<file path="config.mk">
export PLATFORM = ihp-sg13g2
export DESIGN_NAME = keypad_emulator_flat
export DESIGN_NICKNAME = d
export VERILOG_FILES = /design/src/rtl/keypad_emulator_pkg.sv /design/src/rtl/keypad_emulator_if.sv /design/src/rtl/keypad_emu_lfsr.sv /design/src/rtl/keypad_emulator.sv /design/src/flat_wrapper.sv
export SDC_FILE = /design/constraint.sdc
export NUM_CORES = 1
export LEC_CHECK = 0
export BUFFER_PORTS_ARGS = -buffer_cell sg13g2_buf_2
export CORE_ASPECT_RATIO = 1.1
export CORE_UTILIZATION = 30
export CTS_CLUSTER_DIAMETER = 150
export DETAILED_ROUTE_END_ITERATION = 12
export PLACE_DENSITY = 0.55
export SYNTH_ARGS = -nofsm -noshare
export SYNTH_HDL_FRONTEND = slang
export SYNTH_SLANG_ARGS = --single-unit
</file>
<file path="constraint.sdc">
create_clock -name clk -period 3.5 [get_ports clk]
set_input_delay 0.7 -clock clk [delete_from_list [all_inputs] [get_ports clk]]
set_output_delay 0.7 -clock clk [all_outputs]
set_load 0.05 [all_outputs]
</file>
<file path="src/rtl/keypad_emulator_pkg.sv">
// Shared types and constants for the 4x4 keypad emulator.
package keypad_pkg;
  localparam int KP_ROWS  = 4;
  localparam int KP_COLS  = 4;
  localparam int KP_KEY_W = 4;

  localparam logic [7:0] KP_LFSR_SEED = 8'hA5;

  typedef enum logic [2:0] {
    IDLE,
    BOUNCE_IN,
    HOLD,
    BOUNCE_OUT,
    GAP
  } kp_emu_state_t;

  function automatic logic [1:0] kp_key_row(input logic [KP_KEY_W-1:0] key);
    return key[3:2];
  endfunction

  function automatic logic [1:0] kp_key_col(input logic [KP_KEY_W-1:0] key);
    return key[1:0];
  endfunction
endpackage

</file>
<file path="src/rtl/keypad_emulator_if.sv">
// Press-request handshake between a requester (master) and the keypad emulator (slave).
interface keypad_emulator_if #(
  parameter int CNT_W = 16
) ();
  logic             req_valid;
  logic             req_ready;
  logic [3:0]       req_key;
  logic [CNT_W-1:0] req_hold;

  modport master (output req_valid, output req_key, output req_hold, input  req_ready);
  modport slave  (input  req_valid, input  req_key, input  req_hold, output req_ready);
endinterface

</file>
<file path="src/rtl/keypad_emu_lfsr.sv">
// Free-running 8-bit Fibonacci LFSR (x^8+x^6+x^5+x^4+1) supplying contact-bounce noise.
module keypad_emu_lfsr
  import keypad_pkg::*;
(
  input  logic clk,
  input  logic rst_n,
  output logic lfsr_bit
);
  logic [7:0] lfsr_q;
  logic [7:0] lfsr_d;

  always_comb begin
    lfsr_d = {lfsr_q[6:0], lfsr_q[7] ^ lfsr_q[5] ^ lfsr_q[4] ^ lfsr_q[3]};
  end

  always_ff @(posedge clk or negedge rst_n) begin
    if (!rst_n) lfsr_q <= KP_LFSR_SEED;
    else        lfsr_q <= lfsr_d;
  end

  assign lfsr_bit = lfsr_q[0];
endmodule

</file>
<file path="src/rtl/keypad_emulator.sv">
// 4x4 matrix keypad responder: holds one key for a requested time and mirrors column drive onto its row.
// Optional contact bounce around each press is enabled with `define KEYPAD_EMU_BOUNCE_EN.
module keypad_emulator
  import keypad_pkg::*;
#(
  parameter int CNT_W         = 16,
  parameter int GAP_CYCLES    = 8,
  parameter int BOUNCE_CYCLES = 16
) (
  input  logic               clk,
  input  logic               rst_n,
  keypad_emulator_if.slave   req,
  input  logic [KP_COLS-1:0] cols,
  output logic [KP_ROWS-1:0] rows,
  output logic               key_down,
  output logic               busy,
  output logic               done
);
  localparam logic [CNT_W-1:0] GAP_LD = CNT_W'(GAP_CYCLES);

  if (GAP_CYCLES < 1) begin : g_bad_gap
    $error("GAP_CYCLES must be at least 1");
  end
  if (BOUNCE_CYCLES < 1) begin : g_bad_bounce
    $error("BOUNCE_CYCLES must be at least 1");
  end

  kp_emu_state_t         state_q, state_d;
  logic [KP_KEY_W-1:0]   key_q, key_d;
  logic [CNT_W-1:0]      hold_cnt_q, hold_cnt_d;
  logic [CNT_W-1:0]      gap_cnt_q, gap_cnt_d;
  logic                  key_down_q, key_down_d;
  logic                  busy_q, busy_d;
  logic                  done_q, done_d;
  logic                  ready_q, ready_d;
  logic [KP_ROWS-1:0]    rows_q, rows_d;

`ifdef KEYPAD_EMU_BOUNCE_EN
  localparam logic [CNT_W-1:0] BNC_LD = CNT_W'(BOUNCE_CYCLES);
  logic lfsr_bit;

  keypad_emu_lfsr u_lfsr (
    .clk      (clk),
    .rst_n    (rst_n),
    .lfsr_bit (lfsr_bit)
  );
`endif

  always_comb begin
    state_d    = state_q;
    key_d      = key_q;
    hold_cnt_d = hold_cnt_q;
    gap_cnt_d  = gap_cnt_q;
    key_down_d = key_down_q;
    done_d     = 1'b0;
    ready_d    = ready_q;

    case (state_q)
      IDLE: begin
        if (req.req_valid && ready_q) begin
          key_d      = req.req_key;
          hold_cnt_d = (req.req_hold == '0) ? CNT_W'(1) : req.req_hold;
          ready_d    = 1'b0;
`ifdef KEYPAD_EMU_BOUNCE_EN
          state_d    = BOUNCE_IN;
          gap_cnt_d  = BNC_LD;
          key_down_d = lfsr_bit;
`else
          state_d    = HOLD;
          key_down_d = 1'b1;
`endif
        end
      end
`ifdef KEYPAD_EMU_BOUNCE_EN
      // Bounce windows reuse gap_cnt, which is otherwise idle while the contact moves.
      BOUNCE_IN: begin
        if (gap_cnt_q == CNT_W'(1)) begin
          state_d    = HOLD;
          gap_cnt_d  = '0;
          key_down_d = 1'b1;
        end else begin
          gap_cnt_d  = gap_cnt_q - CNT_W'(1);
          key_down_d = lfsr_bit;
        end
      end
      BOUNCE_OUT: begin
        if (gap_cnt_q == CNT_W'(1)) begin
          state_d    = GAP;
          gap_cnt_d  = GAP_LD;
          key_down_d = 1'b0;
        end else begin
          gap_cnt_d  = gap_cnt_q - CNT_W'(1);
          key_down_d = lfsr_bit;
        end
      end
`endif
      HOLD: begin
        if (hold_cnt_q == CNT_W'(1)) begin
          hold_cnt_d = '0;
`ifdef KEYPAD_EMU_BOUNCE_EN
          state_d    = BOUNCE_OUT;
          gap_cnt_d  = BNC_LD;
          key_down_d = lfsr_bit;
`else
          state_d    = GAP;
          gap_cnt_d  = GAP_LD;
          key_down_d = 1'b0;
`endif
        end else begin
          hold_cnt_d = hold_cnt_q - CNT_W'(1);
        end
      end
      GAP: begin
        if (gap_cnt_q == CNT_W'(1)) begin
          state_d   = IDLE;
          gap_cnt_d = '0;
          done_d    = 1'b1;
          ready_d   = 1'b1;
        end else begin
          gap_cnt_d = gap_cnt_q - CNT_W'(1);
        end
      end
      default: begin
        state_d    = IDLE;
        key_down_d = 1'b0;
        ready_d    = 1'b1;
      end
    endcase

    busy_d = (state_d != IDLE);

    // Row follows the current contact state and live column drive, one cycle later.
    rows_d = '0;
    for (int r = 0; r < KP_ROWS; r++) begin
      rows_d[r] = key_down_q && (2'(r) == kp_key_row(key_q)) && cols[kp_key_col(key_q)];
    end
  end

  always_ff @(posedge clk or negedge rst_n) begin
    if (!rst_n) begin
      state_q    <= IDLE;
      key_q      <= '0;
      hold_cnt_q <= '0;
      gap_cnt_q  <= '0;
      key_down_q <= 1'b0;
      busy_q     <= 1'b0;
      done_q     <= 1'b0;
      ready_q    <= 1'b1;
      rows_q     <= '0;
    end else begin
      state_q    <= state_d;
      key_q      <= key_d;
      hold_cnt_q <= hold_cnt_d;
      gap_cnt_q  <= gap_cnt_d;
      key_down_q <= key_down_d;
      busy_q     <= busy_d;
      done_q     <= done_d;
      ready_q    <= ready_d;
      rows_q     <= rows_d;
    end
  end

  assign req.req_ready = ready_q;
  assign rows          = rows_q;
  assign key_down      = key_down_q;
  assign busy          = busy_q;
  assign done          = done_q;
endmodule

</file>
<file path="src/flat_wrapper.sv">
// flat-port wrapper written by rule: the top's interface ports become plain ports
module keypad_emulator_flat import keypad_pkg::*;
#(
  parameter int CNT_W         = 16,
  parameter int GAP_CYCLES    = 8,
  parameter int BOUNCE_CYCLES = 16
)
  (clk, rst_n, cols, rows, key_down, busy, done, req_req_valid, req_req_key, req_req_hold, req_req_ready);
  keypad_emulator_if #(.CNT_W(CNT_W)) req_i ();
  input  logic clk;
  input  logic rst_n;
  input  logic [KP_COLS-1:0] cols;
  output logic [KP_ROWS-1:0] rows;
  output logic key_down;
  output logic busy;
  output logic done;
  input wire logic [$bits(req_i.req_valid)-1:0] req_req_valid;
  input wire logic [$bits(req_i.req_key)-1:0] req_req_key;
  input wire logic [$bits(req_i.req_hold)-1:0] req_req_hold;
  output wire logic [$bits(req_i.req_ready)-1:0] req_req_ready;
  assign req_i.req_valid = req_req_valid;
  assign req_i.req_key = req_req_key;
  assign req_i.req_hold = req_req_hold;
  assign req_req_ready = req_i.req_ready;
  keypad_emulator #(.CNT_W(CNT_W), .GAP_CYCLES(GAP_CYCLES), .BOUNCE_CYCLES(BOUNCE_CYCLES)) u_core (.clk(clk), .rst_n(rst_n), .req(req_i), .cols(cols), .rows(rows), .key_down(key_down), .busy(busy), .done(done));
endmodule
</file>
<file path="ihp-sg13g2_excerpts/config.mk">
# From ihp-sg13g2/config.mk (excerpt)
# A value set with ?= is a default, which the design's own settings replace.
export DONT_USE_CELLS += \
sg13g2_lgcp_1 \
sg13g2_sighold \
sg13g2_slgcp_1 \
sg13g2_dfrbp_2
export CORE_MARGIN ?= 17.5
export PLACE_DENSITY ?= 0.65
export MIN_ROUTING_LAYER    ?= Metal2
export MAX_ROUTING_LAYER    ?= Metal5
</file>
<file path="ihp-sg13g2_excerpts/tech.lef">
# From ihp-sg13g2/lef/sg13g2_tech.lef (excerpt)
LAYER Metal1
  TYPE ROUTING ;
  DIRECTION HORIZONTAL ;
  PITCH 0.42 ;
  WIDTH 0.16 ;
END Metal1
LAYER Metal2
  TYPE ROUTING ;
  DIRECTION VERTICAL ;
  PITCH 0.48 ;
  WIDTH 0.20 ;
END Metal2
LAYER Metal3
  TYPE ROUTING ;
  DIRECTION HORIZONTAL ;
  PITCH 0.42 ;
  WIDTH 0.20 ;
END Metal3
LAYER Metal4
  TYPE ROUTING ;
  DIRECTION VERTICAL ;
  PITCH 0.48 ;
  WIDTH 0.20 ;
END Metal4
LAYER Metal5
  TYPE ROUTING ;
  DIRECTION HORIZONTAL ;
  PITCH 0.42 ;
  WIDTH 0.20 ;
END Metal5
# From ihp-sg13g2/lef/sg13g2_stdcell.lef (excerpt)
SITE CoreSite
  CLASS CORE ;
  SIZE 0.48 BY 3.78 ;
END CoreSite
</file>
<file path="ihp-sg13g2_excerpts/setRC.tcl">
# From ihp-sg13g2/setRC.tcl (excerpt)
# Resistance in kohm and capacitance in pF, per um of wire. Final timing uses extracted values instead.
set_layer_rc -layer Metal2 -resistance 2.53519E-03 -capacitance 1.69121E-04
set_layer_rc -layer Metal3 -resistance 1.54329E-03 -capacitance 1.82832E-04
set_layer_rc -layer Metal4 -resistance 6.31424E-04 -capacitance 1.66454E-04
set_layer_rc -layer Metal5 -resistance 6.84051E-04 -capacitance 8.57431E-05
set_wire_rc -signal -resistance 2.07259E-03 -capacitance 1.73072E-04
set_wire_rc -clock -resistance 2.48603E-03 -capacitance 1.44812E-04
</file>
<file path="ihp-sg13g2_excerpts/cells.lib">
/* Excerpt of the cell library that the flow read, with its values unchanged. Cells: for some kinds
   of gate, the type with the most total area after synthesis (run 1). It also covers part of the
   worst setup path after layout (run 1). Some of that path's arcs have their delay table, with only
   the index points near the path's slews and loads. Where several tables fit an arc's edges, the
   slowest sets its delay; tables that set no delay on this path are left out. Everything else is
   left out. */
/* ihp-sg13g2/lib/sg13g2_stdcell_typ_1p20V_25C.lib */
library (sg13g2_stdcell_typ_1p20V_25C) {
  delay_model : table_lookup;
  capacitive_load_unit (1,pf);
  leakage_power_unit : "1pW";
  time_unit : "1ns";
  voltage_unit : "1V";
  nom_temperature : 25;
  nom_voltage : 1.2;
  operating_conditions (sg13g2_stdcell_typ_1p20V_25C) {
    process : 1;
    temperature : 25;
    voltage : 1.2;
  }
  lu_table_template (TIMING_DELAY_7x7ds1) {
    variable_1 : input_net_transition;
    variable_2 : total_output_net_capacitance;
  }
  cell (sg13g2_and2_1) {
    area : 9.072;
    pin (X) {
      direction : "output";
      function : "(A*B)";
      timing () {
        related_pin : "A";
        timing_sense : positive_unate;
        timing_type : combinational;
        cell_rise (TIMING_DELAY_7x7ds1) {
          index_1 ("0.0966, 0.174");
          index_2 ("0.001, 0.0234");
          values ( \
            "0.0984872, 0.168245", \
            "0.119611, 0.190195" \
          );
        }
      }
    }
    pin (A) {
      direction : "input";
      capacitance : 0.00254256;
      rise_capacitance : 0.00254437;
      fall_capacitance : 0.00254074;
    }
    pin (B) {
      direction : "input";
      capacitance : 0.00253612;
      rise_capacitance : 0.0025895;
      fall_capacitance : 0.00248274;
    }
  }
  cell (sg13g2_buf_1) {
    area : 7.2576;
    pin (X) {
      direction : "output";
      function : "A";
      timing () {
        related_pin : "A";
        timing_sense : positive_unate;
        timing_type : combinational;
        cell_rise (TIMING_DELAY_7x7ds1) {
          index_1 ("0.0186, 0.0966, 0.174");
          index_2 ("0.0234, 0.039, 0.0648");
          values ( \
            "0.115315, 0.158891, 0.230819", \
            "0.149228, 0.192875, 0.26469", \
            "0.170779, 0.214343, 0.286279" \
          );
        }
      }
    }
    pin (A) {
      direction : "input";
      capacitance : 0.00226339;
      rise_capacitance : 0.00229273;
      fall_capacitance : 0.00223405;
    }
  }
  cell (sg13g2_dfrbpq_1) {
    area : 48.9888;
    cell_leakage_power : 510.516;
    pin (Q) {
      direction : "output";
      function : "IQ";
    }
    pin (CLK) {
      direction : "input";
      capacitance : 0.00276968;
      rise_capacitance : 0.00296935;
      fall_capacitance : 0.00253673;
    }
    pin (D) {
      direction : "input";
      capacitance : 0.00141962;
      rise_capacitance : 0.00140953;
      fall_capacitance : 0.00142972;
    }
    pin (RESET_B) {
      direction : "input";
      capacitance : 0.00508666;
      rise_capacitance : 0.00509659;
      fall_capacitance : 0.00507838;
    }
    ff (IQ,IQN) {
      clear : "RESET_B'";
      clocked_on : "CLK";
      next_state : "D";
    }
  }
  cell (sg13g2_nand2_1) {
    area : 7.2576;
    cell_leakage_power : 81.2456;
    pin (Y) {
      direction : "output";
      function : "!(A*B)";
    }
    pin (A) {
      direction : "input";
      capacitance : 0.00288593;
      rise_capacitance : 0.00292764;
      fall_capacitance : 0.00284422;
    }
    pin (B) {
      direction : "input";
      capacitance : 0.00297812;
      rise_capacitance : 0.00309603;
      fall_capacitance : 0.0028602;
    }
  }
  cell (sg13g2_nor2b_1) {
    area : 9.072;
    pin (Y) {
      direction : "output";
      function : "!(A+!B_N)";
      timing () {
        related_pin : "B_N";
        timing_sense : positive_unate;
        timing_type : combinational;
        cell_rise (TIMING_DELAY_7x7ds1) {
          index_1 ("0.0186, 0.0966");
          index_2 ("0.001, 0.0234, 0.039");
          values ( \
            "0.0718906, 0.203199, 0.292994", \
            "0.105429, 0.236985, 0.327056" \
          );
        }
      }
    }
    pin (A) {
      direction : "input";
      capacitance : 0.00292348;
      rise_capacitance : 0.00299738;
      fall_capacitance : 0.00284958;
    }
    pin (B_N) {
      direction : "input";
      capacitance : 0.00226593;
      rise_capacitance : 0.00229613;
      fall_capacitance : 0.00223574;
    }
  }
  cell (sg13g2_o21ai_1) {
    area : 9.072;
    cell_leakage_power : 126.64;
    pin (Y) {
      direction : "output";
      function : "!((A1+A2)*B1)";
      timing () {
        related_pin : "B1";
        timing_sense : negative_unate;
        timing_type : combinational;
        when : "(!A1 * A2)";
        cell_rise (TIMING_DELAY_7x7ds1) {
          index_1 ("0.0186, 0.0966");
          index_2 ("0.001, 0.0234");
          values ( \
            "0.0262113, 0.103863", \
            "0.049992, 0.147256" \
          );
        }
      }
    }
    pin (A1) {
      direction : "input";
      capacitance : 0.00337155;
      rise_capacitance : 0.00346418;
      fall_capacitance : 0.00327892;
    }
    pin (A2) {
      direction : "input";
      capacitance : 0.0033406;
      rise_capacitance : 0.00352754;
      fall_capacitance : 0.00315366;
    }
    pin (B1) {
      direction : "input";
      capacitance : 0.00320963;
      rise_capacitance : 0.00329962;
      fall_capacitance : 0.00311964;
    }
  }
}
</file>
**Yosys cells after proc, flatten, opt, wreduce, memory -nomap -nowiden**

Index checks and enable logic that the tools add are counted.

- Flip-flop bits (word level): 47
- Latch bits: 0
- Memory bits (writable): 0
- ROM bits: 0
- Word-level logic and storage cells: 65
- Memories kept: 0

- $add $sub $neg: 2
- $mul: 0
- Div/mod/pow operators: 0
- Magnitude comparators: 1
- Equal/unequal tests: 10
- Shift operators: 0
- Mux-type cells: 21
- Bitwise logic cells: 2
- Reductions and logical operators: 20

Operators with widths:

| cell | count |
|---|---|
| two-way mux 16 bit | 5 |
| case mux 16 bit (2 select lines) | 2 |
| equality test 16 x 1 -> 1 bit, second input constant | 2 |
| subtractor 16 x 1 -> 16 bit, second input constant | 2 |
| zero test 16 bit | 1 |
| logical AND 1 bit | 9 |
| two-way mux 3 bit | 3 |
| case mux 3 bit (3 select lines) | 1 |
| two-way mux 1 bit | 7 |
| inequality test 2 x 1 -> 1 bit, second input constant | 3 |
| case mux 1 bit (3 select lines) | 2 |
| AND reduction 2 bit | 3 |
| AND reduction 3 bit | 2 |
| equality test 2 bit, first input constant | 2 |
| nonzero test 2 bit | 2 |
| equality test 3 x 2 -> 1 bit, second input constant | 1 |
| equality test 3 bit, second input constant | 1 |
| zero test 3 bit | 1 |
| < comparator 2 x 3 -> 1 bit, second input constant | 1 |
| nonzero test 3 bit | 1 |
| binary-select mux 1 bit (select 2 bit) | 1 |
| equality test 1 x 2 -> 1 bit, first input constant | 1 |
| zero test 2 bit | 1 |
| NOT 1 bit | 2 |

**Depth between registers and ports, before layout**

Gate-level depths: netlist (run 1).

- Depth after elaboration: 4
- Gate-level depth with buffers: 7

**Worst setup path before layout (run 1)**

Ideal clock, no wire load.

- Kind: input to register
- Start point: in req_req_valid
- End point: reg u_core.hold_cnt_q[15]
- Library setup time: 138 ps
- Arrival time: 1360 ps
- Setup slack: 2001 ps
- Stages on the path: 6
- Path buffers: 2
- Cell sequence: nor2b_1 and2_1 buf_1 buf_1 nor2_1 a221oi_1

- Cells in the longest elaborated chain, start to end: 3

RTL lines:

| element | RTL line | text |
|---|---|---|
| start, declared | flat_wrapper.sv:17 | `input wire logic [$bits(req_i.req_valid)-1:0] req_req_valid;` |
| logical AND 1 bit | keypad_emulator.sv:60 | `if (req.req_valid && ready_q) begin` |
| inequality test 2 x 1 -> 1 bit (no line) | n/a |  |
| AND reduction 2 bit (no line) | n/a |  |
| end signal, assigned | keypad_emulator.sv:153 | `hold_cnt_q <= hold_cnt_d;` |
| end, declared | keypad_emulator.sv:30 | `logic [CNT_W-1:0] hold_cnt_q, hold_cnt_d;` |

Every way passes these cells.
A chain may end at the register's enable or synchronous reset.

**Worst setup path after layout (run 1)**

- Start point: in req_req_valid
- End point: reg u_core.hold_cnt_q[1]

The elaborated chain is that of the path after synthesis.

**The excerpt's cells in the synthesized netlist (run 1)**

Instances and area:

| library cell | count | area of all instances (sq um) |
|---|---|---|
| dfrbpq_1 | 46 | 2253.5 |
| o21ai_1 | 24 | 217.7 |
| nand2_1 | 25 | 181.4 |
| nor2b_1 | 5 | 45.4 |
| buf_1 | 4 | 29.0 |
| and2_1 | 3 | 27.2 |
| other types (26) | 143 | 1487.7 |
| total | 250 | 4241.9 |

**Cell delays on the worst setup path of the routed design (run 1)**

With extracted wires. A load is pins plus wire; the timer also models wire resistance, so a delay can differ from the table's value at that load.

- Kind: input to register
- Input arrival: 0.7000 ns

Arc by arc:

| library cell | timing arc | edges | input wire delay (ns) | input transition (ns) | fanout | output load (pF) | cell delay (ns) |
|---|---|---|---|---|---|---|---|
| buf_2 | A to X | rise to rise | 0.0000 | 0.0001 | 3 | 0.0121 | 0.0640 |
| nor2b_1 | B_N to Y | rise to rise | 0.0001 | 0.0345 | 4 | 0.0187 | 0.1823 |
| and2_1 | A to X | rise to rise | 0.0003 | 0.1706 | 4 | 0.0147 | 0.1617 |
| buf_1 | A to X | rise to rise | 0.0001 | 0.0731 | 7 | 0.0324 | 0.1638 |
| buf_1 | A to X | rise to rise | 0.0002 | 0.1376 | 6 | 0.0289 | 0.1756 |
| a22oi_1 | A2 to Y | rise to fall | 0.0003 | 0.1239 | 1 | 0.0042 | 0.1008 |
| o21ai_1 | B1 to Y | fall to rise | 0.0000 | 0.0839 | 1 | 0.0018 | 0.0496 |

- Arrival time: 1.5989 ns
- Required time: 3.6050 ns
- Setup slack: 2.0061 ns

==> results of run 1 <==
## area by class of cell
class	count	share of cell area [%]
Inverter	18	2.12
Timing Repair Buffer	48	8.86
Clock inverter	2	0.235
Clock buffer	9	2.82
Sequential cell	46	48.7
Multi-Input combinational cell	177	37.3
## synth_stat cells (2+ instances only)
library cell,number,share of area [%]
a221oi_1,7,2.4
o21ai_1,24,5.1
nor4_2,2,1.0
or4_1,2,0.68
nand2_1,25,4.3
buf_1,4,0.68
buf_16,2,2.1
or3_1,3,0.90
dfrbpq_1,46,53
inv_1,18,2.3
nand3b_1,4,1.2
and2_1,3,0.64
a22oi_1,4,1.0
nor2b_1,5,1.1
nand3_1,19,4.1
a21oi_1,14,3.0
mux2_1,3,1.3
nand4_1,5,1.3
nor4_1,6,1.5
nor3_1,13,2.8
nand2b_1,7,1.5
nor2_1,24,4.1
## cells by family (layout without fill, tap and decap cells)
family	after synthesis	after routing
xor gates and xnor gates	1	1
and+or+nand+nor	122	122
AOI/OAI and AO/OA	50	50
DFF	46	46
buffers and inverters	27	77
muxes	4	4
## flip-flops by register name, indices dropped and copies added, names as in the netlist
name,count
u_core.key_down,1
u_core.rows,4
u_core.req.req_ready,1
u_core.hold_cnt_q,16
u_core.state_q,2
u_core.busy,1
u_core.gap_cnt_q,16
u_core.done,1
u_core.key_q,4
## power groups by stage
stage | sequential, uW | clock, uW | combinational (uW)
floorplan | 694 | 0 | 2.85
global placement | 693 | 0 | 24.3
detailed placement | 693 | 0 | 24.5
CTS | 684 | 221 | 24.6
global route | 683 | 243 | 26.6
finish | 684 | 212 | 24.1
## routing by layer
metal	up-vias	global-route usage [%]
Metal1	1021	-
Metal2	820	11.2
Metal3	15	7.57
Metal4	0	0.0760
Metal5	-	0
## per-stage QoR
stage                     cell area [um2]  instances  hold WS, ps  setup slack (ps)
after floorplan                      4240        250          249              2000
after global placement               4490        289          259              1790
after detailed placement             4490        289          262              1770
after CTS                            4630        300          279              2020
after global routing                 4630        300          287              1900
final                                4630        300          278              2010
## worst paths after layout
kind                                      start  cells after the start               endpoint
setup / recovery                  req_req_valid                      7   u_core.hold_cnt_q[1]
hold / removal                  u_core.key_q[2]                      1         u_core.rows[0]
setup reg to reg           u_core.hold_cnt_q[0]                      5  u_core.hold_cnt_q[15]
hold reg to reg                 u_core.key_q[2]                      1         u_core.rows[0]
max in group asynchronous                 rst_n                      4    u_core.gap_cnt_q[6]
min in group asynchronous                 rst_n                      1        u_core.key_down
## worst max-delay path: stages
cell     delay (ps)
buf_2            60
nor2b_1         180
and2_1          160
buf_1           160
buf_1           180
a22oi_1         100
o21ai_1          50
==> flow_summary.toml, run 1 <==
[layout]
multiInputGateArea_mm2 = 0.00172
final_common_cell = "dfrbpq_1"
final_util_pct = 33.9
most-common-layout-cells = "46 x dfrbpq_1, 34 x buf_2, 25 x nand2_1"
antenna_cells = 0
syn2layout_area_growth_pct = 9.07
seq_area_mm2 = 0.00225
fill_cells = 905
fin_nets = 327
final_layout_size_suffix_gt1_share_pct = 15.7

[route]
final_antenna_net_count = 0
route.metal4.wl_um = 68
firstDrtPassIters = 4
drt-metal2-wl_mm = 4.12
wirelength_mm = 7.64
wl_per_cell_um = 25.5
via_count = 1856
drt_iter0_drc = 94
routed-wl-metal3_mm = 3.45
top_layer_used = "Metal4"
viasPerCell = 6.19
drc = 0

[power]
combPwrFrac_pct = 2.6
sequentialPowerShare_pct = 74.3
power.density_mw_per_mm2 = 199
power_uw = 920
p_switching_uw = 129
internal-power_uw = 791
p_leak_uw = 0.577
p_clk_share_pct = 23.0
vdd.ir_drop.worst_v = 0.00171
switching_share_pct = 14.0

[timing]
final_hold_viol_count = 0
fin_crit_ps = 1490
slew_violations = 0
slew_headroom_pct = 86.6
finClkSkew_ps = 6.22
period_share_pct = 42.7
fin_tns_setup_ps = 0
fmax_mhz = 669
rsz0062_at_grt = "false"
worstMarginPinSlew_ps = 337
drv_fanout = 0
setup_viol = 0

[die]
core.rowCount = 32
chipWidth_um = 148
ios = 35
nWellTaps = 0
die-height_um = 160
start_util_pct = 31.1
dieArea_mm2 = 0.0237
coreArea_mm2 = 0.0136

[clocking]
clk_pin_slew_worst_paths_ps = 50
post_cts_resize_count = 0
postCtsSetupRepairBufs = 0
cts-root-buf = "buf_4"
cts_max_level = 3
clk_latency_ps = 230
cts_buffers = 9
cts_tree = "built"
cts_num_sinks = 46
cts_hold_buf = 0
clockBufferDepth = 2

[synth]
postSynthCellCount = 250
ys_ff_latch = 46
yosys_warnings = 1
synth_flop_cell = "dfrbpq_1"
syn_avg_cell_area_um2 = 17.0
synth_compound_area_share_pct = 11.8
synth-simple-area-share_pct = 26.3
synth_comb_area_leader = "simple AND/OR/NAND/NOR gates"
ys_types = 32
mappedNetlistNets = 277
synth_area_mm2 = 0.00424
synth-xor-area-share_pct = 0.342
synthMuxAreaShare_pct = 2.18
synth-seq-area-share_pct = 53.1

[setup_path]
end_kind = "register"
crit_path_max_fanout = 7
critPathRequiredTime_ps = 3610
crit_path_start_kind = "input pin"
rrSetupSlack_ps = 2060
arrival_ps = 1600
worst-setup-path-type = "input pin to register"

[place]
dp_hpwl_mm = 5.93
place_congestion = 0.508
io_buffers = 34

[grt]
grt_pass1_wl_mm = 12.5
grt_max_degree = 9
grt_pass1_vias = 1995
grt_antenna_before_repair = 0
grt_usage_pct = 4.62
grt_overflow = 0

[run]
drv_cap = 0

[worst_hold_path]
hp-class = "register to register"

[outcome]
status = "finished clean"
Note: power is estimated with default switching activity, not from simulation.
==> run 2: changes to the inputs <==
--- a/config.mk
+++ b/config.mk
@@ -10,7 +10,7 @@
 export CORE_UTILIZATION = 30
 export CTS_CLUSTER_DIAMETER = 150
 export DETAILED_ROUTE_END_ITERATION = 12
-export PLACE_DENSITY = 0.55
+export PLACE_DENSITY = 0.56
 export SYNTH_ARGS = -nofsm -noshare
 export SYNTH_HDL_FRONTEND = slang
 export SYNTH_SLANG_ARGS = --single-unit
==> constraint.sdc (replaced) <==
create_clock -name clk -period 1.3 [get_ports clk]
set_input_delay 0.26 -clock clk [delete_from_list [all_inputs] [get_ports clk]]
set_output_delay 0.26 -clock clk [all_outputs]
set_load 0.05 [all_outputs]
==> run 2 against run 1 <==
  * Flip-flop and latch count stayed put
  * Clock power grew to 2.7 times the previous value
  * First-iteration DRC count is 32% higher
  * Sequential share of layout area is 1.5 points lower
  * Core utilization is 1.1 points higher
  * Cell area is 3.1% higher
  * Global-route usage is 0.059 points lower
  * Worst hold slack worse by 89 ps
  * Register-to-register slack worse by 2000 ps
  * Total power grew to 2.7 times the previous value
  * Critical endpoint is now u_core.hold_cnt_q[13]
==> flow_summary.toml, run 2 (synthesis results as in run 1) <==
[die]
coreArea_mm2 = 0.0136
ios = 35
start_util_pct = 31.1
dieArea_mm2 = 0.0237
nWellTaps = 0
chipWidth_um = 148
die-height_um = 160
core.rowCount = 32

[layout]
final_common_cell = "dfrbpq_1"
syn2layout_area_growth_pct = 12.4
antenna_cells = 0
fin_nets = 339
fill_cells = 881
final_layout_size_suffix_gt1_share_pct = 17.9
most-common-layout-cells = "46 x dfrbpq_1, 39 x buf_2, 25 x nand2_1"
reg_top3 = "u_core.gap_cnt_q: 16 flops, u_core.hold_cnt_q: 16 flops"
fin_area_mm2 = 0.00477

[setup_path]
crit_path_start_kind = "register"
rr_worst_depth = 6
end_kind = "register"
crit_path_max_fanout = 4
worst-setup-path-type = "register to register"
critPathRequiredTime_ps = 1410
rrSetupSlack_ps = 100
reg2reg_to = "u_core.hold_cnt_q[13]"
r2r-start = "u_core.hold_cnt_q[2]"
arrival_ps = 1310

[route]
route.metal4.wl_um = 126
wirelength_mm = 7.43
viasPerCell = 6.13
via_count = 1913
drt_iter0_drc = 124
wl_per_cell_um = 23.8
drt-metal2-wl_mm = 4.03
routed-wl-metal3_mm = 3.27
firstDrtPassIters = 6
final_antenna_net_count = 0
drc = 0

[timing]
worstMarginPinSlew_ps = 329
slew_violations = 0
setup_viol = 0
fin_tns_setup_ps = 0
rsz0062_at_grt = "false"
hold_slack_ps = 188
period_share_pct = 92.4
fin_crit_ps = 1200
slew_headroom_pct = 86.9
final_hold_viol_count = 0
fmax_mhz = 832
drv_fanout = 0
finClkSkew_ps = 4.99

[power]
power.density_mw_per_mm2 = 519
vdd.ir_drop.worst_v = 0.00615
p_leak_uw = 0.576

[clocking]
clk_pin_slew_worst_paths_ps = 50
cts_buffers = 9
cts_num_sinks = 46
clockBufferDepth = 2
cts_tree = "built"
clk_latency_ps = 230
cts_max_level = 3
cts-root-buf = "buf_4"

[place]
placed_cell_area_mm2 = 0.00462
io_buffers = 34
place_congestion = 0.517
dp_hpwl_mm = 5.78

[outcome]
status = "finished clean"

[run]
drv_cap = 0

[grt]
grt_usage_pct = 4.56
grt_pass1_vias = 2002
grt_max_degree = 9
grt_antenna_before_repair = 0
grt_pass1_wl_mm = 12.1
grt_overflow = 0

[worst_hold_path]
whs_path_depth = 3
worstHoldStart = "req_req_key[2]"
whs_endpoint = "u_core.key_q[2]"
hp-class = "input pin to register"
[run 2: timing repair]
item	in CTS	in global routing
setup buffers	0	0
hold buffers	0	0
resized for setup	0	1
endpoints found under the setup margin	0	8
hold endpoints to repair	0	0
[run 2: how the worst max path moves through the flow]
| stage | from | to | slack, ps |
|---|---|---|---|
| floorplan | u_core.state_q[1] | u_core.hold_cnt_q[13] | 100 |
| global placement | req_req_valid | u_core.hold_cnt_q[1] | 70 |
| detailed placement | req_req_valid | u_core.hold_cnt_q[0] | 60 |
| CTS | u_core.hold_cnt_q[2] | u_core.gap_cnt_q[4] | 110 |
| global route | u_core.hold_cnt_q[4] | u_core.gap_cnt_q[4] | 5 |
| finish | u_core.hold_cnt_q[2] | u_core.hold_cnt_q[13] | 100 |
[run 2: area by class of cell]
| class | count | area [um2] | share of cell area [%] |
|---|---|---|---|
| Sequential cell | 46 | 2250 | 47.2 |
| Multi-Input combinational cell | 177 | 1730 | 36.3 |
| Timing Repair Buffer | 60 | 546 | 11.4 |
| Clock buffer | 9 | 131 | 2.74 |
| Inverter | 18 | 98.0 | 2.05 |
| Clock inverter | 2 | 10.9 | 0.228 |
[run 2: worst max-delay path, cell delays in order (launching register included)]
cell and delay [ps]:
dfrbpq_1 210, nor4_2 200, nand3_1 170, nor4_2 170, buf_1 130, mux2_1 160, o21ai_1 40
[run 2: metrics by stage]
stage | std cells | utilization, % | setup WS (ps) | power [uW]
after floorplan | 250 | - | 103 | 1880
after global placement | 301 | 33.9 | 73.5 | 1930
after detailed placement | 301 | 33.9 | 58.9 | 1930
after CTS | 312 | 34.9 | 109 | 2500
after global routing | 312 | 35.0 | 4.66 | 2560
final | 312 | 35.0 | 98.8 | 2470
[run 2: report_power, final]
group / total [uW] / switching, uW / internal (uW)
registers: 1840 / 0.167 / 1840
clock network: 565 / 305 / 259
logic: 67.3 / 36.9 / 30.4
total: 2470 / 342 / 2130
[run 2: per-layer routing]
| layer | part of all wire, % | vias to the layer above | GRT usage [%] |
|---|---|---|---|
| Metal5 | 0 | - | 0 |
| Metal1 | - | 1048 | - |
| Metal4 | 1.7 | 0 | 0 |
| Metal2 | 54 | 840 | 11.3 |
| Metal3 | 44 | 25 | 7.36 |
==> run 3: changes to the inputs <==
--- a/config.mk
+++ b/config.mk
@@ -6,11 +6,13 @@
 export NUM_CORES = 1
 export LEC_CHECK = 0
 export BUFFER_PORTS_ARGS = -buffer_cell sg13g2_buf_2
+export CELL_PAD_IN_SITES_DETAIL_PLACEMENT = 1
+export CELL_PAD_IN_SITES_GLOBAL_PLACEMENT = 2
 export CORE_ASPECT_RATIO = 1.1
 export CORE_UTILIZATION = 30
 export CTS_CLUSTER_DIAMETER = 150
 export DETAILED_ROUTE_END_ITERATION = 12
-export PLACE_DENSITY = 0.56
+export PLACE_DENSITY = 0.75
 export SYNTH_ARGS = -nofsm -noshare
 export SYNTH_HDL_FRONTEND = slang
 export SYNTH_SLANG_ARGS = --single-unit
==> run 3 against run 2 <==
  * Critical path depth unchanged
  * Clock power increased by 3%
  * Cell area grew 0.76%
  * Via count grew 3.5%
==> flow_summary.toml, run 3 (synthesis results as in run 1) <==
[outcome]
status = "finished clean"

[place]
place_inst = 310
dp_hpwl_mm = 6.55
io_buffers = 34
place_congestion = 0.495

[run]
drv_cap = 0

[worst_hold_path]
hp-class = "input pin to register"

[clocking]
clk_pin_slew_worst_paths_ps = 50
cts_buffers = 9
clk_latency_ps = 240
post_cts_resize_count = 0
cts-root-buf = "buf_4"
cts_num_sinks = 46
cts_hold_buf = 0
cts_tree = "built"
clockBufferDepth = 2
cts_max_level = 3

[timing]
worstMarginPinSlew_ps = 318
fin_tns_setup_ps = 0
fmax_mhz = 837
setup_viol = 0
drv_fanout = 0
slew_violations = 0
fin_crit_ps = 1190
period_share_pct = 91.9
final_hold_viol_count = 0
finClkSkew_ps = 8.64
slew_headroom_pct = 87.3

[layout]
syn2layout_area_growth_pct = 13.3
antenna_cells = 0
most-common-layout-cells = "46 x dfrbpq_1, 37 x buf_2, 33 x buf_1"
stdcell_count = 323
reg_top3 = "u_core.gap_cnt_q: 16 flops, u_core.hold_cnt_q: 16 flops"
final_util_pct = 35.2
fin_nets = 350
final_common_cell = "dfrbpq_1"
final_layout_size_suffix_gt1_share_pct = 15.8

[setup_path]
cp_slowest_cell = "dfrbpq_1"
worst-setup-path-type = "register to register"
arrival_ps = 1300
slowest_delay_ps = 200
critPathRequiredTime_ps = 1410
cpMostUsedCell = "nor4_2"
end_kind = "register"
crit_path_cell_trace = "nor4_2 > nand3_1 > nor4_2 > buf_1 > mux2_1 > o21ai_1"
crit_path_max_fanout = 4
crit_path_start_kind = "register"

[route]
drt_iter0_drc = 58
wl_per_cell_um = 26.0
firstDrtPassIters = 4
wirelength_mm = 8.40
viasPerCell = 6.13
final_antenna_net_count = 0
via_count = 1980
drc = 0

[grt]
grt_usage_pct = 5.11
busiest_layer = "Metal2"
use_metal2_pct = 13.4
use_metal4_pct = 0
grt_overflow = 0
grt_antenna_before_repair = 0
grt_pass1_vias = 2163
grt_max_degree = 9
grt_pass1_wl_mm = 13.8
use_metal3_pct = 7.62

[die]
core.rowCount = 32
coreArea_mm2 = 0.0136
dieArea_mm2 = 0.0237
nWellTaps = 0
die-height_um = 160
start_util_pct = 31.1
ios = 35
chipWidth_um = 148

[power]
power.density_mw_per_mm2 = 518
vdd.ir_drop.worst_v = 0.00485
p_leak_uw = 0.544
[run 3: cell count changes in the layout (fill, tap and decap cells not counted), sizes merged]
cell	before	now
buf	69	80
[run 3: timing repair]
| action | in CTS | in global routing |
|---|---|---|
| endpoints found under the setup margin | 0 | 1 |
| hold endpoints to repair | 0 | 0 |
| setup buffers | 0 | 2 |
[run 3: layout make-up]
cell class | instances | area, um2
repair buffers | 71 | 590
multi-input cells | 177 | 1720
fillers | 980 | 8840
inverters | 18 | 98.0
flip-flops and latches | 46 | 2250
clock buffers | 9 | 131
clock inverters | 2 | 10.9
[run 3: worst paths after layout]
path / startpoint / endpoint / slack (ps) / cells after the start
worst min register to register: u_core.key_q[3] / u_core.rows[1] / 280 / 1
max in group asynchronous: rst_n / u_core.rows[3] / 640 / 3
worst min-delay path: req_req_key[3] / u_core.key_q[3] / 180 / 3
worst max-delay path: u_core.hold_cnt_q[5] / u_core.hold_cnt_q[13] / 110 / 6
min in group asynchronous: rst_n / u_core.hold_cnt_q[0] / 360 / 2
worst max register to register: u_core.hold_cnt_q[5] / u_core.hold_cnt_q[13] / 110 / 6
[run 3: stage by stage]
stage | setup slack [ps] | power, uW | instance area, um2 | hold slack, ps
after floorplan | 103 | 1880 | 4240 | 249
after global placement | 81.9 | 1930 | 4650 | 259
after detailed placement | 63.0 | 1930 | 4650 | 262
after CTS | 88.3 | 2510 | 4790 | 176
after global routing | -17.9 | 2570 | 4810 | 178
final | 106 | 2490 | 4810 | 184
[run 3: worst max-delay path, delay by kind of cell (launching register included)]
family,cells,cell delay [ps]
AND/OR/NAND/NOR,3,540
flip-flops,1,200
multiplexers,1,160
buffers and inverters,1,130
AO/OA/AOI/OAI,1,30
[run 3: metal layers]
metal | part of all wire, % | wire, um
Metal5 | 0 | 0
Metal4 | 0.81 | 68
Metal3 | 41 | 3420
Metal2 | 58 | 4900
[run 3: power breakdown]
part	internal (uW)	switching, uW	total (uW)
logic	29.1	38.0	67.1
clock network	259	321	581
registers	1840	0.267	1840
total	2130	359	2490
